### src/rtl/cpu_fetch_unit.sv
// Instruction fetch stage: owns the PC, runs a level read handshake on the bus
// and strobes the fetched word into the IR. Optional bus timeout: CPU_FETCH_TIMEOUT_EN.
module cpu_fetch_unit #(
  parameter logic [31:0] RESET_PC       = 32'h0000_0000,
  parameter int unsigned TIMEOUT_CYCLES = 255
) (
  input  logic        clk,
  input  logic        rst,
  input  logic        start,
  input  logic        pc_load,
  input  logic [31:0] pc_new,
  input  logic        pc_inc,
  input  logic        fault_clr,
  output logic [31:0] bus_addr,
  output logic        bus_rd,
  input  logic [31:0] bus_rdata,
  input  logic        bus_ack,
  output logic [31:0] ir_data,
  output logic        ir_wr,
  output logic [31:0] pc,
  output logic        busy,
  output logic        done,
  output logic        fault,
  output logic [1:0]  fault_code
);

  typedef enum logic [1:0] {S_IDLE, S_REQ, S_DONE, S_FAULT} state_t;

  localparam logic [1:0] FC_NONE    = 2'b00;
  localparam logic [1:0] FC_MISALGN = 2'b01;
`ifdef CPU_FETCH_TIMEOUT_EN
  localparam logic [1:0]  FC_TMO    = 2'b10;
  localparam logic [15:0] TMO_LAST  = 16'(TIMEOUT_CYCLES - 1);
  logic [15:0] cnt_q;
`endif

  state_t      state_q;
  logic [31:0] pc_q;
  logic        bus_rd_q;
  logic        done_q;
  logic [1:0]  fcode_q;

  always_ff @(posedge clk or posedge rst) begin
    if (rst) begin
      state_q  <= S_IDLE;
      pc_q     <= RESET_PC;
      bus_rd_q <= 1'b0;
      done_q   <= 1'b0;
      fcode_q  <= FC_NONE;
`ifdef CPU_FETCH_TIMEOUT_EN
      cnt_q    <= '0;
`endif
    end else begin
      done_q <= 1'b0;
      case (state_q)
        S_IDLE: begin
          // Any PC update in the same cycle swallows start.
          if (pc_load)       pc_q <= pc_new;
          else if (pc_inc)   pc_q <= pc_q + 32'd4;
          else if (start) begin
            if (pc_q[1:0] != 2'b00) begin
              state_q <= S_FAULT;
              fcode_q <= FC_MISALGN;
            end else begin
              state_q  <= S_REQ;
              bus_rd_q <= 1'b1;
`ifdef CPU_FETCH_TIMEOUT_EN
              cnt_q    <= '0;
`endif
            end
          end
        end
        S_REQ: begin
          if (bus_ack) begin
            state_q  <= S_DONE;
            bus_rd_q <= 1'b0;
            done_q   <= 1'b1;
          end
`ifdef CPU_FETCH_TIMEOUT_EN
          else if (cnt_q == TMO_LAST) begin
            state_q  <= S_FAULT;
            bus_rd_q <= 1'b0;
            fcode_q  <= FC_TMO;
          end else begin
            cnt_q <= cnt_q + 16'd1;
          end
`endif
        end
        S_DONE: state_q <= S_IDLE;
        S_FAULT: begin
          if (fault_clr) begin
            state_q <= S_IDLE;
            fcode_q <= FC_NONE;
          end
        end
        default: state_q <= S_IDLE;
      endcase
    end
  end

  // IR write is a same-cycle pass-through of the bus ack while requesting.
  assign ir_wr      = (state_q == S_REQ) && bus_ack;
  assign ir_data    = ir_wr ? bus_rdata : 32'h0;
  assign bus_addr   = pc_q;
  assign bus_rd     = bus_rd_q;
  assign pc         = pc_q;
  assign busy       = (state_q != S_IDLE);
  assign done       = done_q;
  assign fault      = (state_q == S_FAULT);
  assign fault_code = fcode_q;

endmodule

### config.mk
export PLATFORM = ihp-sg13g2
export DESIGN_NAME = cpu_fetch_unit
export DESIGN_NICKNAME = d
export VERILOG_FILES = /design/src/rtl/cpu_fetch_unit.sv
export SDC_FILE = /design/constraint.sdc
export NUM_CORES = 1
export LEC_CHECK = 0
export ABC_CLOCK_PERIOD_IN_PS = 1400
export BUFFER_PORTS_ARGS = -buffer_cell sg13g2_buf_4
export CELL_PAD_IN_SITES_DETAIL_PLACEMENT = 0
export CELL_PAD_IN_SITES_GLOBAL_PLACEMENT = 1
export CORE_AREA = 18 18 143 146
export CTS_BUF_LIST = sg13g2_buf_8
export CTS_CLUSTER_DIAMETER = 60
export CTS_CLUSTER_SIZE = 7
export DETAILED_ROUTE_END_ITERATION = 12
export DIE_AREA = 0 0 161 164
export PLACE_DENSITY_LB_ADDON = 0.1
export SYNTH_ARGS = -nofsm -noshare
export SYNTH_HDL_FRONTEND = slang
export SYNTH_SLANG_ARGS = --single-unit
### constraint.sdc
create_clock -name clk -period 1.4 [get_ports clk]
set_clock_uncertainty 0.05 [all_clocks]
set_input_delay 0.07 -clock clk [delete_from_list [all_inputs] [get_ports clk]]
set_output_delay 0.07 -clock clk [all_outputs]
set_load 0.01 [all_outputs]
### ihp-sg13g2_excerpts/config.mk
# From ihp-sg13g2/config.mk (excerpt)
# A value set with ?= is a default, which the design's own settings replace.
export DONT_USE_CELLS += \
sg13g2_lgcp_1 \
sg13g2_sighold \
sg13g2_slgcp_1 \
sg13g2_dfrbp_2
export IO_PLACER_V ?= Metal2
export IO_PLACER_H ?= Metal3
export MIN_ROUTING_LAYER    ?= Metal2
export MAX_ROUTING_LAYER    ?= Metal5
### ihp-sg13g2_excerpts/tech.lef
# From ihp-sg13g2/lef/sg13g2_tech.lef (excerpt)
LAYER Metal1
  TYPE ROUTING ;
  DIRECTION HORIZONTAL ;
  PITCH 0.42 ;
  WIDTH 0.16 ;
END Metal1
LAYER Metal2
  TYPE ROUTING ;
  DIRECTION VERTICAL ;
  PITCH 0.48 ;
  WIDTH 0.20 ;
END Metal2
LAYER Metal3
  TYPE ROUTING ;
  DIRECTION HORIZONTAL ;
  PITCH 0.42 ;
  WIDTH 0.20 ;
END Metal3
LAYER Metal4
  TYPE ROUTING ;
  DIRECTION VERTICAL ;
  PITCH 0.48 ;
  WIDTH 0.20 ;
END Metal4
LAYER Metal5
  TYPE ROUTING ;
  DIRECTION HORIZONTAL ;
  PITCH 0.42 ;
  WIDTH 0.20 ;
END Metal5
# From ihp-sg13g2/lef/sg13g2_stdcell.lef (excerpt)
SITE CoreSite
  CLASS CORE ;
  SIZE 0.48 BY 3.78 ;
END CoreSite
### ihp-sg13g2_excerpts/setRC.tcl
# From ihp-sg13g2/setRC.tcl (excerpt)
# Resistance in kohm and capacitance in pF, per um of wire. Final timing uses extracted values instead.
set_layer_rc -layer Metal2 -resistance 2.53519E-03 -capacitance 1.69121E-04
set_layer_rc -layer Metal3 -resistance 1.54329E-03 -capacitance 1.82832E-04
set_layer_rc -layer Metal4 -resistance 6.31424E-04 -capacitance 1.66454E-04
set_layer_rc -layer Metal5 -resistance 6.84051E-04 -capacitance 8.57431E-05
set_wire_rc -signal -resistance 2.07259E-03 -capacitance 1.73072E-04
set_wire_rc -clock -resistance 2.48603E-03 -capacitance 1.44812E-04
### ihp-sg13g2_excerpts/cells.lib
/* Excerpt of the cell library that the flow read, with its values unchanged. Cells: for some kinds
   of gate, the type with the most total area after synthesis of run 1. Some cells of the worst
   setup path after synthesis of run 1 are included. Delay tables are given for some arcs of that
   path, cut to the rows and columns near its slews and loads. Of an arc's conditions, only those
   that set its delay on the path are kept. The other tables are samples, cut to their first index
   points. Everything else is left out. */
/* ihp-sg13g2/lib/sg13g2_stdcell_typ_1p20V_25C.lib */
library (sg13g2_stdcell_typ_1p20V_25C) {
  delay_model : table_lookup;
  capacitive_load_unit (1,pf);
  leakage_power_unit : "1pW";
  time_unit : "1ns";
  voltage_unit : "1V";
  nom_temperature : 25;
  nom_voltage : 1.2;
  operating_conditions (sg13g2_stdcell_typ_1p20V_25C) {
    process : 1;
    temperature : 25;
    voltage : 1.2;
  }
  lu_table_template (TIMING_DELAY_7x7ds1) {
    variable_1 : input_net_transition;
    variable_2 : total_output_net_capacitance;
  }
  power_lut_template (passive_POWER_7x1ds1) {
    variable_1 : input_transition_time;
  }
  cell (sg13g2_a221oi_1) {
    area : 14.5152;
    pin (Y) {
      direction : "output";
      function : "!((A1*A2)+(B1*B2)+C1)";
      timing () {
        related_pin : "A1";
        timing_sense : negative_unate;
        timing_type : combinational;
        when : "(A2 * !B1 * !B2 * !C1)";
        cell_fall (TIMING_DELAY_7x7ds1) {
          index_1 ("0.0186, 0.0966");
          index_2 ("0.001, 0.0234");
          values ( \
            "0.0513112, 0.151401", \
            "0.0874307, 0.193523" \
          );
        }
      }
    }
    pin (A1) {
      direction : "input";
      capacitance : 0.00296655;
      rise_capacitance : 0.00294125;
      fall_capacitance : 0.00299185;
    }
    pin (A2) {
      direction : "input";
      capacitance : 0.00300247;
      rise_capacitance : 0.00305076;
      fall_capacitance : 0.00295419;
    }
    pin (B1) {
      direction : "input";
      capacitance : 0.00292453;
      rise_capacitance : 0.00291621;
      fall_capacitance : 0.00293285;
    }
    pin (B2) {
      direction : "input";
      capacitance : 0.00302059;
      rise_capacitance : 0.00308525;
      fall_capacitance : 0.00295594;
    }
    pin (C1) {
      direction : "input";
      capacitance : 0.0028559;
      rise_capacitance : 0.00293337;
      fall_capacitance : 0.00277843;
    }
  }
  cell (sg13g2_and2_1) {
    area : 9.072;
    cell_leakage_power : 137.61;
    pin (X) {
      direction : "output";
      function : "(A*B)";
    }
    pin (A) {
      direction : "input";
      capacitance : 0.00254256;
      rise_capacitance : 0.00254437;
      fall_capacitance : 0.00254074;
    }
    pin (B) {
      direction : "input";
      capacitance : 0.00253612;
      rise_capacitance : 0.0025895;
      fall_capacitance : 0.00248274;
    }
  }
  cell (sg13g2_and4_1) {
    area : 14.5152;
    pin (X) {
      direction : "output";
      function : "(A*B*C*D)";
      timing () {
        related_pin : "B";
        timing_sense : positive_unate;
        timing_type : combinational;
        cell_rise (TIMING_DELAY_7x7ds1) {
          index_1 ("0.0966, 0.174");
          index_2 ("0.001, 0.0234, 0.039");
          values ( \
            "0.157046, 0.240545, 0.285983", \
            "0.18056, 0.26552, 0.311143" \
          );
        }
      }
      timing () {
        related_pin : "C";
        timing_sense : positive_unate;
        timing_type : combinational;
        cell_rise (TIMING_DELAY_7x7ds1) {
          index_1 ("0.0966, 0.174, 0.3294, 0.6408");
          index_2 ("0.001, 0.0234");
          values ( \
            "0.163985, 0.247489", \
            "0.185561, 0.270213", \
            "0.219531, 0.307341", \
            "0.270197, 0.363509" \
          );
        }
      }
    }
    pin (A) {
      direction : "input";
      capacitance : 0.00236977;
      rise_capacitance : 0.0023564;
      fall_capacitance : 0.00238314;
    }
    pin (B) {
      direction : "input";
      capacitance : 0.00249579;
      rise_capacitance : 0.00253026;
      fall_capacitance : 0.00246131;
    }
    pin (C) {
      direction : "input";
      capacitance : 0.00249119;
      rise_capacitance : 0.00253497;
      fall_capacitance : 0.00244741;
    }
    pin (D) {
      direction : "input";
      capacitance : 0.00249915;
      rise_capacitance : 0.00255237;
      fall_capacitance : 0.00244592;
    }
  }
  cell (sg13g2_buf_1) {
    area : 7.2576;
    cell_leakage_power : 110.317;
    pin (X) {
      direction : "output";
      function : "A";
    }
    pin (A) {
      direction : "input";
      capacitance : 0.00226339;
      rise_capacitance : 0.00229273;
      fall_capacitance : 0.00223405;
    }
  }
  cell (sg13g2_dfrbpq_1) {
    area : 48.9888;
    cell_leakage_power : 510.516;
    pin (Q) {
      direction : "output";
      function : "IQ";
      timing () {
        related_pin : "CLK";
        timing_sense : non_unate;
        timing_type : rising_edge;
        cell_rise (TIMING_DELAY_7x7ds1) {
          index_1 ("0.0186, 0.0966");
          index_2 ("0.001, 0.0234, 0.039");
          values ( \
            "0.156312, 0.221556, 0.264872", \
            "0.193883, 0.259702, 0.303134" \
          );
        }
      }
    }
    pin (CLK) {
      direction : "input";
      capacitance : 0.00276968;
      rise_capacitance : 0.00296935;
      fall_capacitance : 0.00253673;
      internal_power () {
        rise_power (passive_POWER_7x1ds1) {
          index_1 ("0.0186, 0.0966");
          values ( \
            "0.0110468, 0.0106605" \
          );
        }
      }
    }
    pin (D) {
      direction : "input";
      capacitance : 0.00141962;
      rise_capacitance : 0.00140953;
      fall_capacitance : 0.00142972;
    }
    pin (RESET_B) {
      direction : "input";
      capacitance : 0.00508666;
      rise_capacitance : 0.00509659;
      fall_capacitance : 0.00507838;
    }
    ff (IQ,IQN) {
      clear : "RESET_B'";
      clocked_on : "CLK";
      next_state : "D";
    }
  }
  cell (sg13g2_nand2_1) {
    area : 7.2576;
    cell_leakage_power : 81.2456;
    pin (Y) {
      direction : "output";
      function : "!(A*B)";
    }
    pin (A) {
      direction : "input";
      capacitance : 0.00288593;
      rise_capacitance : 0.00292764;
      fall_capacitance : 0.00284422;
    }
    pin (B) {
      direction : "input";
      capacitance : 0.00297812;
      rise_capacitance : 0.00309603;
      fall_capacitance : 0.0028602;
    }
  }
  cell (sg13g2_nand4_1) {
    area : 10.8864;
    pin (Y) {
      direction : "output";
      function : "!(A*B*C*D)";
      timing () {
        related_pin : "D";
        timing_sense : negative_unate;
        timing_type : combinational;
        cell_fall (TIMING_DELAY_7x7ds1) {
          index_1 ("0.0186, 0.0966");
          index_2 ("0.001, 0.0234");
          values ( \
            "0.0829563, 0.26089", \
            "0.108794, 0.289985" \
          );
        }
      }
    }
    pin (A) {
      direction : "input";
      capacitance : 0.00287103;
      rise_capacitance : 0.00290247;
      fall_capacitance : 0.00283958;
    }
    pin (B) {
      direction : "input";
      capacitance : 0.00301034;
      rise_capacitance : 0.00310698;
      fall_capacitance : 0.00291369;
    }
    pin (C) {
      direction : "input";
      capacitance : 0.00302907;
      rise_capacitance : 0.00313842;
      fall_capacitance : 0.00291972;
    }
    pin (D) {
      direction : "input";
      capacitance : 0.00299934;
      rise_capacitance : 0.00312127;
      fall_capacitance : 0.00287742;
    }
  }
  cell (sg13g2_nor4_2) {
    area : 21.7728;
    pin (Y) {
      direction : "output";
      function : "!(A+B+C+D)";
      timing () {
        related_pin : "B";
        timing_sense : negative_unate;
        timing_type : combinational;
        cell_rise (TIMING_DELAY_7x7ds1) {
          index_1 ("0.174, 0.3294, 0.6408");
          index_2 ("0.001, 0.0468");
          values ( \
            "0.148284, 0.429142", \
            "0.171035, 0.469407", \
            "0.198486, 0.541047" \
          );
        }
      }
    }
    pin (A) {
      direction : "input";
      capacitance : 0.00575888;
      rise_capacitance : 0.00569235;
      fall_capacitance : 0.0058254;
    }
    pin (B) {
      direction : "input";
      capacitance : 0.00571716;
      rise_capacitance : 0.00569981;
      fall_capacitance : 0.0057345;
    }
    pin (C) {
      direction : "input";
      capacitance : 0.00567206;
      rise_capacitance : 0.00570015;
      fall_capacitance : 0.00564397;
    }
    pin (D) {
      direction : "input";
      capacitance : 0.00553397;
      rise_capacitance : 0.00571868;
      fall_capacitance : 0.00534926;
    }
  }
  cell (sg13g2_o21ai_1) {
    area : 9.072;
    cell_leakage_power : 126.64;
    pin (Y) {
      direction : "output";
      function : "!((A1+A2)*B1)";
    }
    pin (A1) {
      direction : "input";
      capacitance : 0.00337155;
      rise_capacitance : 0.00346418;
      fall_capacitance : 0.00327892;
    }
    pin (A2) {
      direction : "input";
      capacitance : 0.0033406;
      rise_capacitance : 0.00352754;
      fall_capacitance : 0.00315366;
    }
    pin (B1) {
      direction : "input";
      capacitance : 0.00320963;
      rise_capacitance : 0.00329962;
      fall_capacitance : 0.00311964;
    }
  }
}
### Use of the excerpt's cells after synthesis of run 1

Instances and area
* dfrbpq_1: number 37, total area 1812.6 µm²
* o21ai_1: number 43, total area 390.1 µm²
* buf_1: number 52, total area 377.4 µm²
* and2_1: number 38, total area 344.7 µm²
* nand2_1: number 24, total area 174.2 µm²
* nand4_1: number 11, total area 119.8 µm²
* and4_1: number 8, total area 116.1 µm²
* a221oi_1: number 4, total area 58.1 µm²
* nor4_2: number 1, total area 21.8 µm²
* other types (17): number 125, total area 1149.9 µm²
* total: number 343, total area 4564.6 µm²

### Slew, load and delay along the worst setup path after synthesis of run 1

No wires, ideal clock.

* path kind: register to register
* clock arrival at the launching flip-flop: 0.0000 ns

Arc by arc
* dfrbpq_1: timing arc CLK to Q, edge in and out rise to rise, slew at the input 0.0000 ns, load 0.0271 pF, cell delay 0.2227 ns
* and4_1: timing arc B to X, edge in and out rise to rise, slew at the input 0.1179 ns, load 0.0094 pF, cell delay 0.1949 ns
* nand4_1: timing arc D to Y, edge in and out rise to fall, slew at the input 0.0642 ns, load 0.0222 pF, cell delay 0.2682 ns
* nor4_2: timing arc B to Y, edge in and out fall to rise, slew at the input 0.2729 ns, load 0.0201 pF, cell delay 0.2844 ns
* and4_1: timing arc C to X, edge in and out rise to rise, slew at the input 0.2412 ns, load 0.0059 pF, cell delay 0.2189 ns
* a221oi_1: timing arc A1 to Y, edge in and out rise to fall, slew at the input 0.0527 ns, load 0.0014 pF, cell delay 0.0691 ns

* arrival: 1.2581 ns
* data required time: 1.2172 ns
* path slack: -0.0409 ns

==> impl_metrics.tcl, run 1 <==
set metrics [dict create \
    max_freq_ghz 0.735 \
    drive_above_1_share 0.366 \
    vias 3019 \
    coreArea_mm2 0.0155 \
    fanout_violations 0 \
    final_util 0.484 \
    drv_slew 0 \
    layout.nets 616 \
    layout_min_cycle_time_ns 1.36 \
    metal3_length_um 6990 \
    crit_arrival_ns 1.34 \
    clk-insertion-delay-late_ns 0.17 \
    cts_buffers 9 \
    drtIter0Drc 169 \
    grt_pass1_wl_um 22500 \
    p_clk_frac 0.162 \
    relSlewSlack 0.912 \
    post_drt_via_cell_ratio 5.53 \
    cp-start-kind "flip-flop" \
    rsz0062_at_grt "yes" \
    setup_tns_ns 0 \
    ir_drop_uv 9020 \
    wl_metal2_um 8040 \
    fin_hold_ws_ns 0.0411 \
    num_rows 33 \
    insertedDiodeCount 0 \
    gpl.final_weighted_congestion 0.556 \
    synth-seq-cells 37 \
    maxCapViolCount 0 \
    tightest_slew_ns 0.220 \
    clk_pin_slew_worst_paths_ns 0.03 \
    setup_violations 0 \
    multiInputGateArea_mm2 0.00230 \
    cp.required_ns 1.38 \
    cellInternalPower_mw 3.38 \
    hp-class "input port to flip-flop" \
    dp_hpwl_um 12800 \
    p_switching_mw 1.38 \
    tritoncts "built" \
    grt_use_total 0.0767 \
    die_area_mm2 0.0264 \
    clk_path_buf_depth 2 \
    taps 0 \
    synth_cells 343 \
    endpoint_kind "flip-flop" \
    leakage_nw 562 \
    die_w_um 161 \
    crit_path_max_fanout 6 \
    status "finished clean" \
    path_class "flip-flop to flip-flop" \
    yosysSeqAreaShare 0.397 \
    start_util 0.294 \
    antenna_found_initial 0 \
    fin_crit_sh 0.972 \
    regArea_mm2 0.00181 \
    p_per_area_mw_per_mm2 634 \
    grt_start_max_net_pins 9 \
    hold_viol 0 \
    avgSynthCellArea_um2 13.3 \
    drc 0 \
    area_delta_synth_final_pct 64.5 \
    power_frac_comb 0.410 \
    cts_root_buffer "buf_8" \
    syn_area_mm2 0.00457 \
    switching_share 0.291 \
    wl_per_cell_um 27.7 \
    yosysWarningCount 1 \
    chipHeight_um 164 \
    seqPwrFrac 0.428 \
    top_layer_used "Metal4" \
    fillers 934 \
    grt_pass1_vias 3174 \
    synth_nets 414 \
    wl_metal4_um 75 \
    drt_pre_antenna_iters 4 \
    antenna_left 0 \
    cts_sinks 37 \
    port_buffers 172 \
    wl_um 15100 \
    synth.distinct_cells 26 \
    cts_max_level 3 \
    pin_count 174 \
    grt-ovfl-total 0 \
]
==> power groups by stage <==
stage               clock [mW]  sequential (mW)  combinational, mW
floorplan                    0             2.16              0.685
global placement             0             2.03               1.99
detailed placement           0             2.05               1.97
CTS                      0.789             2.04               1.98
global route             0.827             2.08               2.15
finish                   0.773             2.04               1.95
==> through the flow <==
stage               instance area (um^2)  cells  total power [mW]  setup slack, ns
floorplan                           4570    343              2.84           0.0197
global placement                    7210    529              4.03           0.0658
detailed placement                  7210    529              4.03         -0.00426
CTS                                 7440    541              4.81           0.0169
global route                        7510    546              5.05          -0.0725
finish                              7510    546              4.76           0.0393
==> worst paths after layout <==
kind	depth (start not counted)	start	slack (ns)	end
max	7	bus_addr[9]$_DFFE_PP0P_	0.04	bus_addr[31]$_DFFE_PP0P_
min	3	pc_new[25]	0.04	bus_addr[25]$_DFFE_PP0P_
max reg2reg	7	bus_addr[9]$_DFFE_PP0P_	0.04	bus_addr[31]$_DFFE_PP0P_
min reg2reg	2	bus_rd$_DFFE_PP0P_	0.26	bus_rd$_DFFE_PP0P_
max in group asynchronous	3	rst	0.82	bus_addr[5]$_DFFE_PP0P_
min in group asynchronous	2	rst	0.20	bus_addr[23]$_DFFE_PP0P_
==> sequential cells by signal, summed over array words and instances, names as in the netlist <==
signal and flops:
bus_addr 32, done 1, bus_rd 1, fault_code 1, state_q 2
==> cell type report <==
type | count | area share
flip-flops and latches | 37 | 0.242
tie cells | 1 | 0.000966
multi-input cells | 238 | 0.307
repair buffers | 243 | 0.410
clock buffers | 9 | 0.0283
clock inverters | 3 | 0.00217
inverters | 15 | 0.0109
==> Yosys cell counts <==
| master | count | share of area |
|---|---|---|
| a22oi_1 | 11 | 0.026 |
| and3_1 | 2 | 0.0056 |
| nor4_1 | 7 | 0.017 |
| nand3_1 | 7 | 0.014 |
| tielo | 1 | 0.0016 |
| a221oi_1 | 4 | 0.013 |
| and2_1 | 38 | 0.076 |
| or2_1 | 3 | 0.0060 |
| inv_1 | 15 | 0.018 |
| and3_2 | 1 | 0.0028 |
| nand3b_1 | 4 | 0.011 |
| nor4_2 | 1 | 0.0048 |
| nor2_1 | 18 | 0.029 |
| a21oi_1 | 17 | 0.034 |
| buf_1 | 52 | 0.083 |
| a21o_1 | 4 | 0.011 |
| mux2_1 | 3 | 0.012 |
| dfrbpq_1 | 37 | 0.40 |
| nand2b_1 | 11 | 0.022 |
| nor3_1 | 17 | 0.034 |
| or4_1 | 1 | 0.0032 |
| o21ai_1 | 43 | 0.085 |
| nand2_1 | 24 | 0.038 |
| and4_1 | 8 | 0.025 |
| nor2b_1 | 3 | 0.0060 |
| nand4_1 | 11 | 0.026 |
==> timing repair <==
item	CTS	global route
setup buffers	0	5
resized for setup	1	8
hold buffers	0	0
pin swaps	0	1
setup endpoints to repair	1	41
==> routing by layer <==
layer	GRT usage	up-vias
Metal2	0.188	1393
Metal4	0	0
Metal1	-	1600
Metal5	0	-
Metal3	0.126	26
==> cells in the final DEF, fill, tap and decap left out, types with 6 or more instances in the layout <==
| master | count |
|---|---|
| nand2_1 | 24 |
| nand3_1 | 7 |
| and4_1 | 8 |
| nand2b_1 | 11 |
| o21ai_1 | 43 |
| and2_1 | 38 |
| buf_4 | 174 |
| dfrbpq_1 | 36 |
| a22oi_1 | 11 |
| nor4_1 | 6 |
| inv_1 | 18 |
| nor2_1 | 17 |
| a21oi_1 | 17 |
| buf_8 | 11 |
| nand4_1 | 11 |
| nor3_1 | 17 |
| buf_2 | 9 |
| buf_1 | 58 |
==> logic make-up after synthesis <==
family / count (synthesis) / synth area share
mux: 3 / 0.0119
buf+inv: 67 / 0.101
compound gates: 79 / 0.169
other cells: 1 / 0.00159
simple gates: 156 / 0.320
flops: 37 / 0.397
==> critical path: stages (launching register included) <==
cell	delay, ns
dfrbpq_1	0.18
and4_1	0.20
nand4_1	0.13
buf_2	0.12
nor4_2	0.14
buf_4	0.14
nand4_1	0.12
a221oi_1	0.14
Note: power is estimated with default switching activity, not from simulation.
==> run 2: changes to the inputs <==
- ABC_CLOCK_PERIOD_IN_PS: 1400 -> 1150
- PLACE_DENSITY_LB_ADDON: 0.1 -> 0.08
- clock period: 1.4 -> 1.15 ns (I/O delays scaled with it)
==> impl_metrics.tcl, run 2 (same netlist as run 1, synthesis figures left out) <==
set metrics [dict create \
    status "finished, violations left" \
    violations "negative setup slack" \
    tightest_slew_ns 0.231 \
    port_buffers 172 \
    cts_sinks 37 \
    power_frac_comb 0.432 \
    max_freq_ghz 0.779 \
    seqPwrFrac 0.409 \
    fin_crit_sh 1.12 \
    final_area_mm2 0.00806 \
    fanout_violations 0 \
    cp_slowest_cell "dfrbpq_2" \
    rsz0062_at_grt "yes" \
    layout_min_cycle_time_ns 1.28 \
    drt_pre_antenna_iters 4 \
    grt_start_max_net_pins 9 \
    start_util 0.294 \
    grt_use_metal3 0.118 \
    setup_violations 19 \
    drv_slew 0 \
    gpl.final_weighted_congestion 0.558 \
    total_power_mw 6.04 \
    crit_path_max_fanout 7 \
    dp_hpwl_um 12900 \
    clk_path_buf_depth 2 \
    final_cell_mix "buf_4, buf_1, o21ai_1, and2_1" \
    ir_drop_uv 13600 \
    clk_pin_slew_worst_paths_ns 0.03 \
    setup_slack_ns -0.133 \
    tritoncts "built" \
    leakage_nw 536 \
    layout.nets 649 \
    grt-ovfl-total 0 \
    p_clk_frac 0.158 \
    coreArea_mm2 0.0155 \
    timing.critical_path.mode_cell "and4_1" \
    cp_top_family "simple AND/OR/NAND/NOR gates" \
    p_switching_mw 1.74 \
    r2r-start "bus_addr[10]$_DFFE_PP0P_" \
    cts_root_buffer "buf_8" \
    vias 3150 \
    taps 0 \
    drc 0 \
    reg2reg_depth 7 \
    cp.required_ns 1.15 \
    cellInternalPower_mw 4.30 \
    clk-insertion-delay-late_ns 0.17 \
    setup_tns_ns -1.45 \
    relSlewSlack 0.908 \
    path_class "flip-flop to flip-flop" \
    hold_depth 2 \
    dp_cells 554 \
    drive_above_1_share 0.432 \
    insertedDiodeCount 0 \
    crit_buf_inv 2 \
    grt_pass1_wl_um 23400 \
    die_area_mm2 0.0264 \
    cp-start-kind "flip-flop" \
    drtIter0Drc 132 \
    antenna_found_initial 0 \
    r2r_slack_ns -0.13 \
    preCtsSetupSlack_ns -0.199 \
    num_rows 33 \
    post_drt_via_cell_ratio 5.42 \
    use_metal2 0.206 \
    switching_share 0.288 \
    pin_count 174 \
    place_area_mm2 0.00749 \
    final_common_cell "buf_4" \
    hp-class "input port to flip-flop" \
    busiest_layer "Metal2" \
    antenna_left 0 \
    endpoint_kind "flip-flop" \
    max_stage_delay_ns 0.18 \
    grt_pass1_vias 3254 \
    cts_buffers 9 \
    wl_per_cell_um 26.5 \
    chipHeight_um 164 \
    fillers 919 \
    grtUsagemetal4 0 \
    die_w_um 161 \
    hold_viol 0 \
    final_cells 581 \
    grt_use_total 0.0781 \
    hold_path_end "bus_addr[1]$_DFFE_PP0P_" \
    largest_register_ffs 32 \
    worstPathCellList "and4_1 -> nand4_1 -> buf_2 -> nor4_2 -> buf_4 -> and4_1 -> a221oi_1" \
    area_delta_synth_final_pct 76.6 \
    r2r_end "bus_addr[31]$_DFFE_PP0P_" \
    p_per_area_mw_per_mm2 749 \
    min_from "pc_new[1]" \
    maxCapViolCount 0 \
    crit_arrival_ns 1.28 \
    cts_max_level 3 \
    wl_um 15400 \
]
## run 2: changes by cell type in the layout (fill, tap and decap cells not counted), moves of 8 or more
cell and change:
dfrbpq_2 +14, buf_8 +8, dfrbpq_1 -14, buf_2 +9, buf_1 +12
## run 2: layout make-up
class | instances | area, um^2 | area share
clock inverter | 5 | 27.2 | 0.00338
tie | 1 | 7.26 | 0.000900
timing repair buffer | 276 | 3490 | 0.433
sequential | 37 | 1840 | 0.228
multi-input combinational | 238 | 2400 | 0.298
clock buffer | 9 | 212 | 0.0263
inverter | 15 | 81.6 | 0.0101
## run 2: per-layer routing
metal	vias up	share of wire	wire length (um)
Metal4	2	0.0082	126
Metal1	1667	-	-
Metal3	33	0.43	6560
Metal2	1448	0.56	8690
Metal5	-	0.00026	4
## run 2: power groups by stage
stage,Sequential (mW),Combinational [mW],Clock [mW]
after CTS,2.47,2.61,0.974
after global placement,2.47,2.55,0
final,2.47,2.61,0.955
after detailed placement,2.48,2.55,0
after floorplan,2.66,0.838,0
after global routing,2.51,2.89,1.02
## run 2: per-stage QoR
step	hold WS, ns	util
2_1_floorplan	0.114	-
3_3_place_gp	0.197	0.483
3_5_place_dp	0.191	0.483
4_1_cts	0.0185	0.508
5_1_grt	0.0165	0.520
6_report	0.0294	0.520
## run 2: repair_timing
action                                  4_1_cts  5_1_grt
setup buffers                                 6        9
resized for setup                            15       27
pin swaps                                    13       21
endpoints found under the setup margin       48       51
hold buffers                                  1        0
endpoints found under the hold margin         1        0
## run 2: worst max path at each step
| stage | start | end | slack [ns] | depth (start not counted) |
|---|---|---|---|---|
| 5_1_grt | bus_addr[10]$_DFFE_PP0P_ | bus_addr[31]$_DFFE_PP0P_ | -0.23 | 7 |
| 4_1_cts | bus_addr[13]$_DFFE_PP0P_ | bus_addr[31]$_DFFE_PP0P_ | -0.12 | 7 |
| 6_report | bus_addr[10]$_DFFE_PP0P_ | bus_addr[31]$_DFFE_PP0P_ | -0.13 | 7 |
| 3_3_place_gp | bus_addr[9]$_DFFE_PP0P_ | bus_addr[31]$_DFFE_PP0P_ | -0.13 | 6 |
| 3_5_place_dp | bus_addr[9]$_DFFE_PP0P_ | bus_addr[31]$_DFFE_PP0P_ | -0.20 | 6 |
| 2_1_floorplan | bus_addr[15]$_DFFE_PP0P_ | bus_addr[31]$_DFFE_PP0P_ | -0.18 | 5 |
==> run 3: changes to the inputs <==
--- a/config.mk
+++ b/config.mk
@@ -7,3 +7,4 @@
 export LEC_CHECK = 0
-export ABC_CLOCK_PERIOD_IN_PS = 1150
+export ABC_AREA = 1
+export ABC_CLOCK_PERIOD_IN_PS = 1630
 export BUFFER_PORTS_ARGS = -buffer_cell sg13g2_buf_4
@@ -11,3 +12,3 @@
 export CELL_PAD_IN_SITES_GLOBAL_PLACEMENT = 1
-export CORE_AREA = 18 18 143 146
+export CORE_AREA = 18 18 132 135
 export CTS_BUF_LIST = sg13g2_buf_8
@@ -16,3 +17,3 @@
 export DETAILED_ROUTE_END_ITERATION = 12
-export DIE_AREA = 0 0 161 164
+export DIE_AREA = 0 0 150 153
 export PLACE_DENSITY_LB_ADDON = 0.08
==> constraint.sdc (replaced) <==
create_clock -name clk -period 1.63 [get_ports clk]
set_clock_uncertainty 0.05 [all_clocks]
set_input_delay 0.0815 -clock clk [delete_from_list [all_inputs] [get_ports clk]]
set_output_delay 0.0815 -clock clk [all_outputs]
set_load 0.005 [all_outputs]
==> impl_metrics.tcl, run 3 <==
set metrics [dict create \
    status "finished, violations left" \
    violations "negative setup slack" \
    wl_um 14200 \
    cp_slowest_cell "dfrbpq_2" \
    cts_max_level 3 \
    crit_buf_inv 27 \
    path_class "flip-flop to output port" \
    crit_path_max_fanout 2 \
    ir_drop_uv 8300 \
    synth_xor_area_frac 0.0230 \
    max_stage_delay_ns 0.19 \
    synth_area_leaders "dfrbpq_1, o21ai_1, a21oi_1" \
    insertedDiodeCount 0 \
    drc 0 \
    drv_slew 0 \
    hold_buffers 0 \
    cts_sinks 37 \
    maxCapViolCount 0 \
    final_cell_mix "buf_4, buf_1, inv_1, o21ai_1" \
    synth_cells 343 \
    synth_common_cells "buf_1, inv_1, o21ai_1" \
    timing.critical_path.mode_cell "buf_1" \
    synth.distinct_cells 22 \
    port_buffers 172 \
    clk_pin_slew_worst_paths_ns 0.03 \
    relSlewSlack 0.906 \
    place_area_mm2 0.00698 \
    post_drt_via_cell_ratio 5.02 \
    fin_hold_ws_ns 0.0330 \
    area_delta_synth_final_pct 73.5 \
    num_rows 30 \
    grt_start_max_net_pins 9 \
    chipHeight_um 153 \
    antenna_left 0 \
    synth.most_common_cell "buf_1" \
    grt_pass1_vias 2933 \
    clk_path_buf_depth 2 \
    taps 0 \
    clk-insertion-delay-late_ns 0.17 \
    cp.required_ns 1.50 \
    yosysSeqAreaShare 0.411 \
    final_area_mm2 0.00766 \
    start_util 0.342 \
    antenna_found_initial 0 \
    rsz0062_at_grt "yes" \
    setup_violations 16 \
    layout_min_cycle_time_ns 2.30 \
    largest_register_ffs 32 \
    synth_comb_area_leader "simple AND/OR/NAND/NOR gates" \
    tightest_slew_ns 0.236 \
    preCtsSetupSlack_ns -0.500 \
    grt-ovfl-total 0 \
    endpoint_kind "output port" \
    cts_root_buffer "buf_8" \
    coreArea_mm2 0.0129 \
    synth-seq-cells 37 \
    cp_top_family "buffers and inverters" \
    yosysTopAreaCellShare 0.411 \
    drive_above_1_share 0.381 \
    dp_hpwl_um 11800 \
    drt_pre_antenna_iters 4 \
    yosysWarningCount 1 \
    synth_compound_area_frac 0.192 \
    drtIter0Drc 135 \
    syn_area_mm2 0.00441 \
    total_power_mw 5.31 \
    synth_mux_area_frac 0 \
    die_w_um 150 \
    crit_arrival_ns 2.16 \
    die_area_mm2 0.0230 \
    grt_use_total 0.0813 \
    cts_buffers 9 \
    ys.flop_type "dfrbpq_1" \
    pin_count 174 \
    leakage_nw 392 \
    p_per_area_mw_per_mm2 694 \
    synth_nets 414 \
    max_freq_ghz 0.436 \
    avgSynthCellArea_um2 12.9 \
    yosys.area_share.simple 0.234 \
    hp-class "input port to flip-flop" \
    layout.nets 648 \
    fin_crit_sh 1.41 \
    hold_viol 0 \
    wl_per_cell_um 24.5 \
    tritoncts "built" \
    cp-start-kind "flip-flop" \
    fanout_violations 0 \
    gpl.final_weighted_congestion 0.511 \
    grt_pass1_wl_um 21100 \
    setup_slack_ns -0.665 \
    final_common_cell "buf_4" \
    yosysTopAreaCell "dfrbpq_1" \
    vias 2922 \
]
-- run 3: cell types whose count changed in the layout (fill, tap and decap cells not counted), sizes merged, moves of 8 or more --
cell	before	now
a21oi	17	36
and2	38	0
and4	8	0
inv	20	50
nand2	24	38
nor2b	3	34
nor4	8	0
-- run 3: area by class of cell --
type,instances,area (um^2)
inverters,43,243
clock inverters,7,38.1
flip-flops and latches,37,1820
clock buffers,9,212
tie cells,1,7.26
fillers,733,5240
multi-input cells,215,2060
repair buffers,270,3280
-- run 3: power by group --
| group | internal, mW | switching (mW) |
|---|---|---|
| clock network | 0.418 | 0.259 |
| logic | 1.44 | 1.09 |
| registers | 1.84 | 0.265 |
| total | 3.70 | 1.61 |
-- run 3: worst reg2reg max path: stages, from the launching register on --
cell,delay (ns)
dfrbpq_2,0.19
nand2_2,0.06
nor3_2,0.09
nand4_1,0.18
nor3_2,0.12
nand4_1,0.18
nor3_2,0.15
nand4_1,0.18
nor3_2,0.12
nand4_1,0.20
nor3_2,0.15
buf_8,0.11
buf_1,0.06
nand3_1,0.07
nand3_1,0.05
nand2b_1,0.06
o21ai_1,0.04
-- run 3: kinds of logic (layout without fill, tap and decap cells) --
kind of cell | after synthesis | after routing
compound gates | 89 | 89
buf+inv | 90 | 329
simple gates | 119 | 119
xor+xnor | 7 | 7
flops | 37 | 37
other cells | 1 | 1
-- run 3: final timing paths --
path	startpoint	endpoint	slack, ns	cells past startpoint
setup / recovery	bus_addr[5]$_DFFE_PP0P_	pc[5]	-0.67	27
hold / removal	pc_new[3]	bus_addr[3]$_DFFE_PP0P_	0.03	3
setup reg to reg	bus_addr[3]$_DFFE_PP0P_	bus_addr[28]$_DFFE_PP0P_	-0.54	16
hold reg to reg	fault_code[0]$_DFFE_PP0P_	fault_code[0]$_DFFE_PP0P_	0.25	2
max in group asynchronous	rst	bus_addr[18]$_DFFE_PP0P_	0.84	4
min in group asynchronous	rst	bus_addr[3]$_DFFE_PP0P_	0.19	2
-- run 3: repair_timing --
item,4_1_cts,5_1_grt
setup buffers,17,32
hold endpoints to repair,0,0
endpoints found under the setup margin,13,19
gates resized for setup,8,25
pin swaps,2,8
-- run 3: stage by stage --
step / util / setup TNS, ns / instances
finish: 0.594 / -6.56 / 582
global route: 0.594 / -9.53 / 582
CTS: 0.574 / -5.48 / 561
detailed placement: 0.541 / -4.40 / 528
global placement: 0.541 / -3.27 / 528
floorplan: - / -6.25 / 343
-- run 3: metal layers --
metal   global-route usage  routed length, um  vias up
Metal5                   0                  0        -
Metal4                   0                150        0
Metal3               0.120               5700       32
Metal2               0.214               8390     1306
Metal1                   -                  -     1584
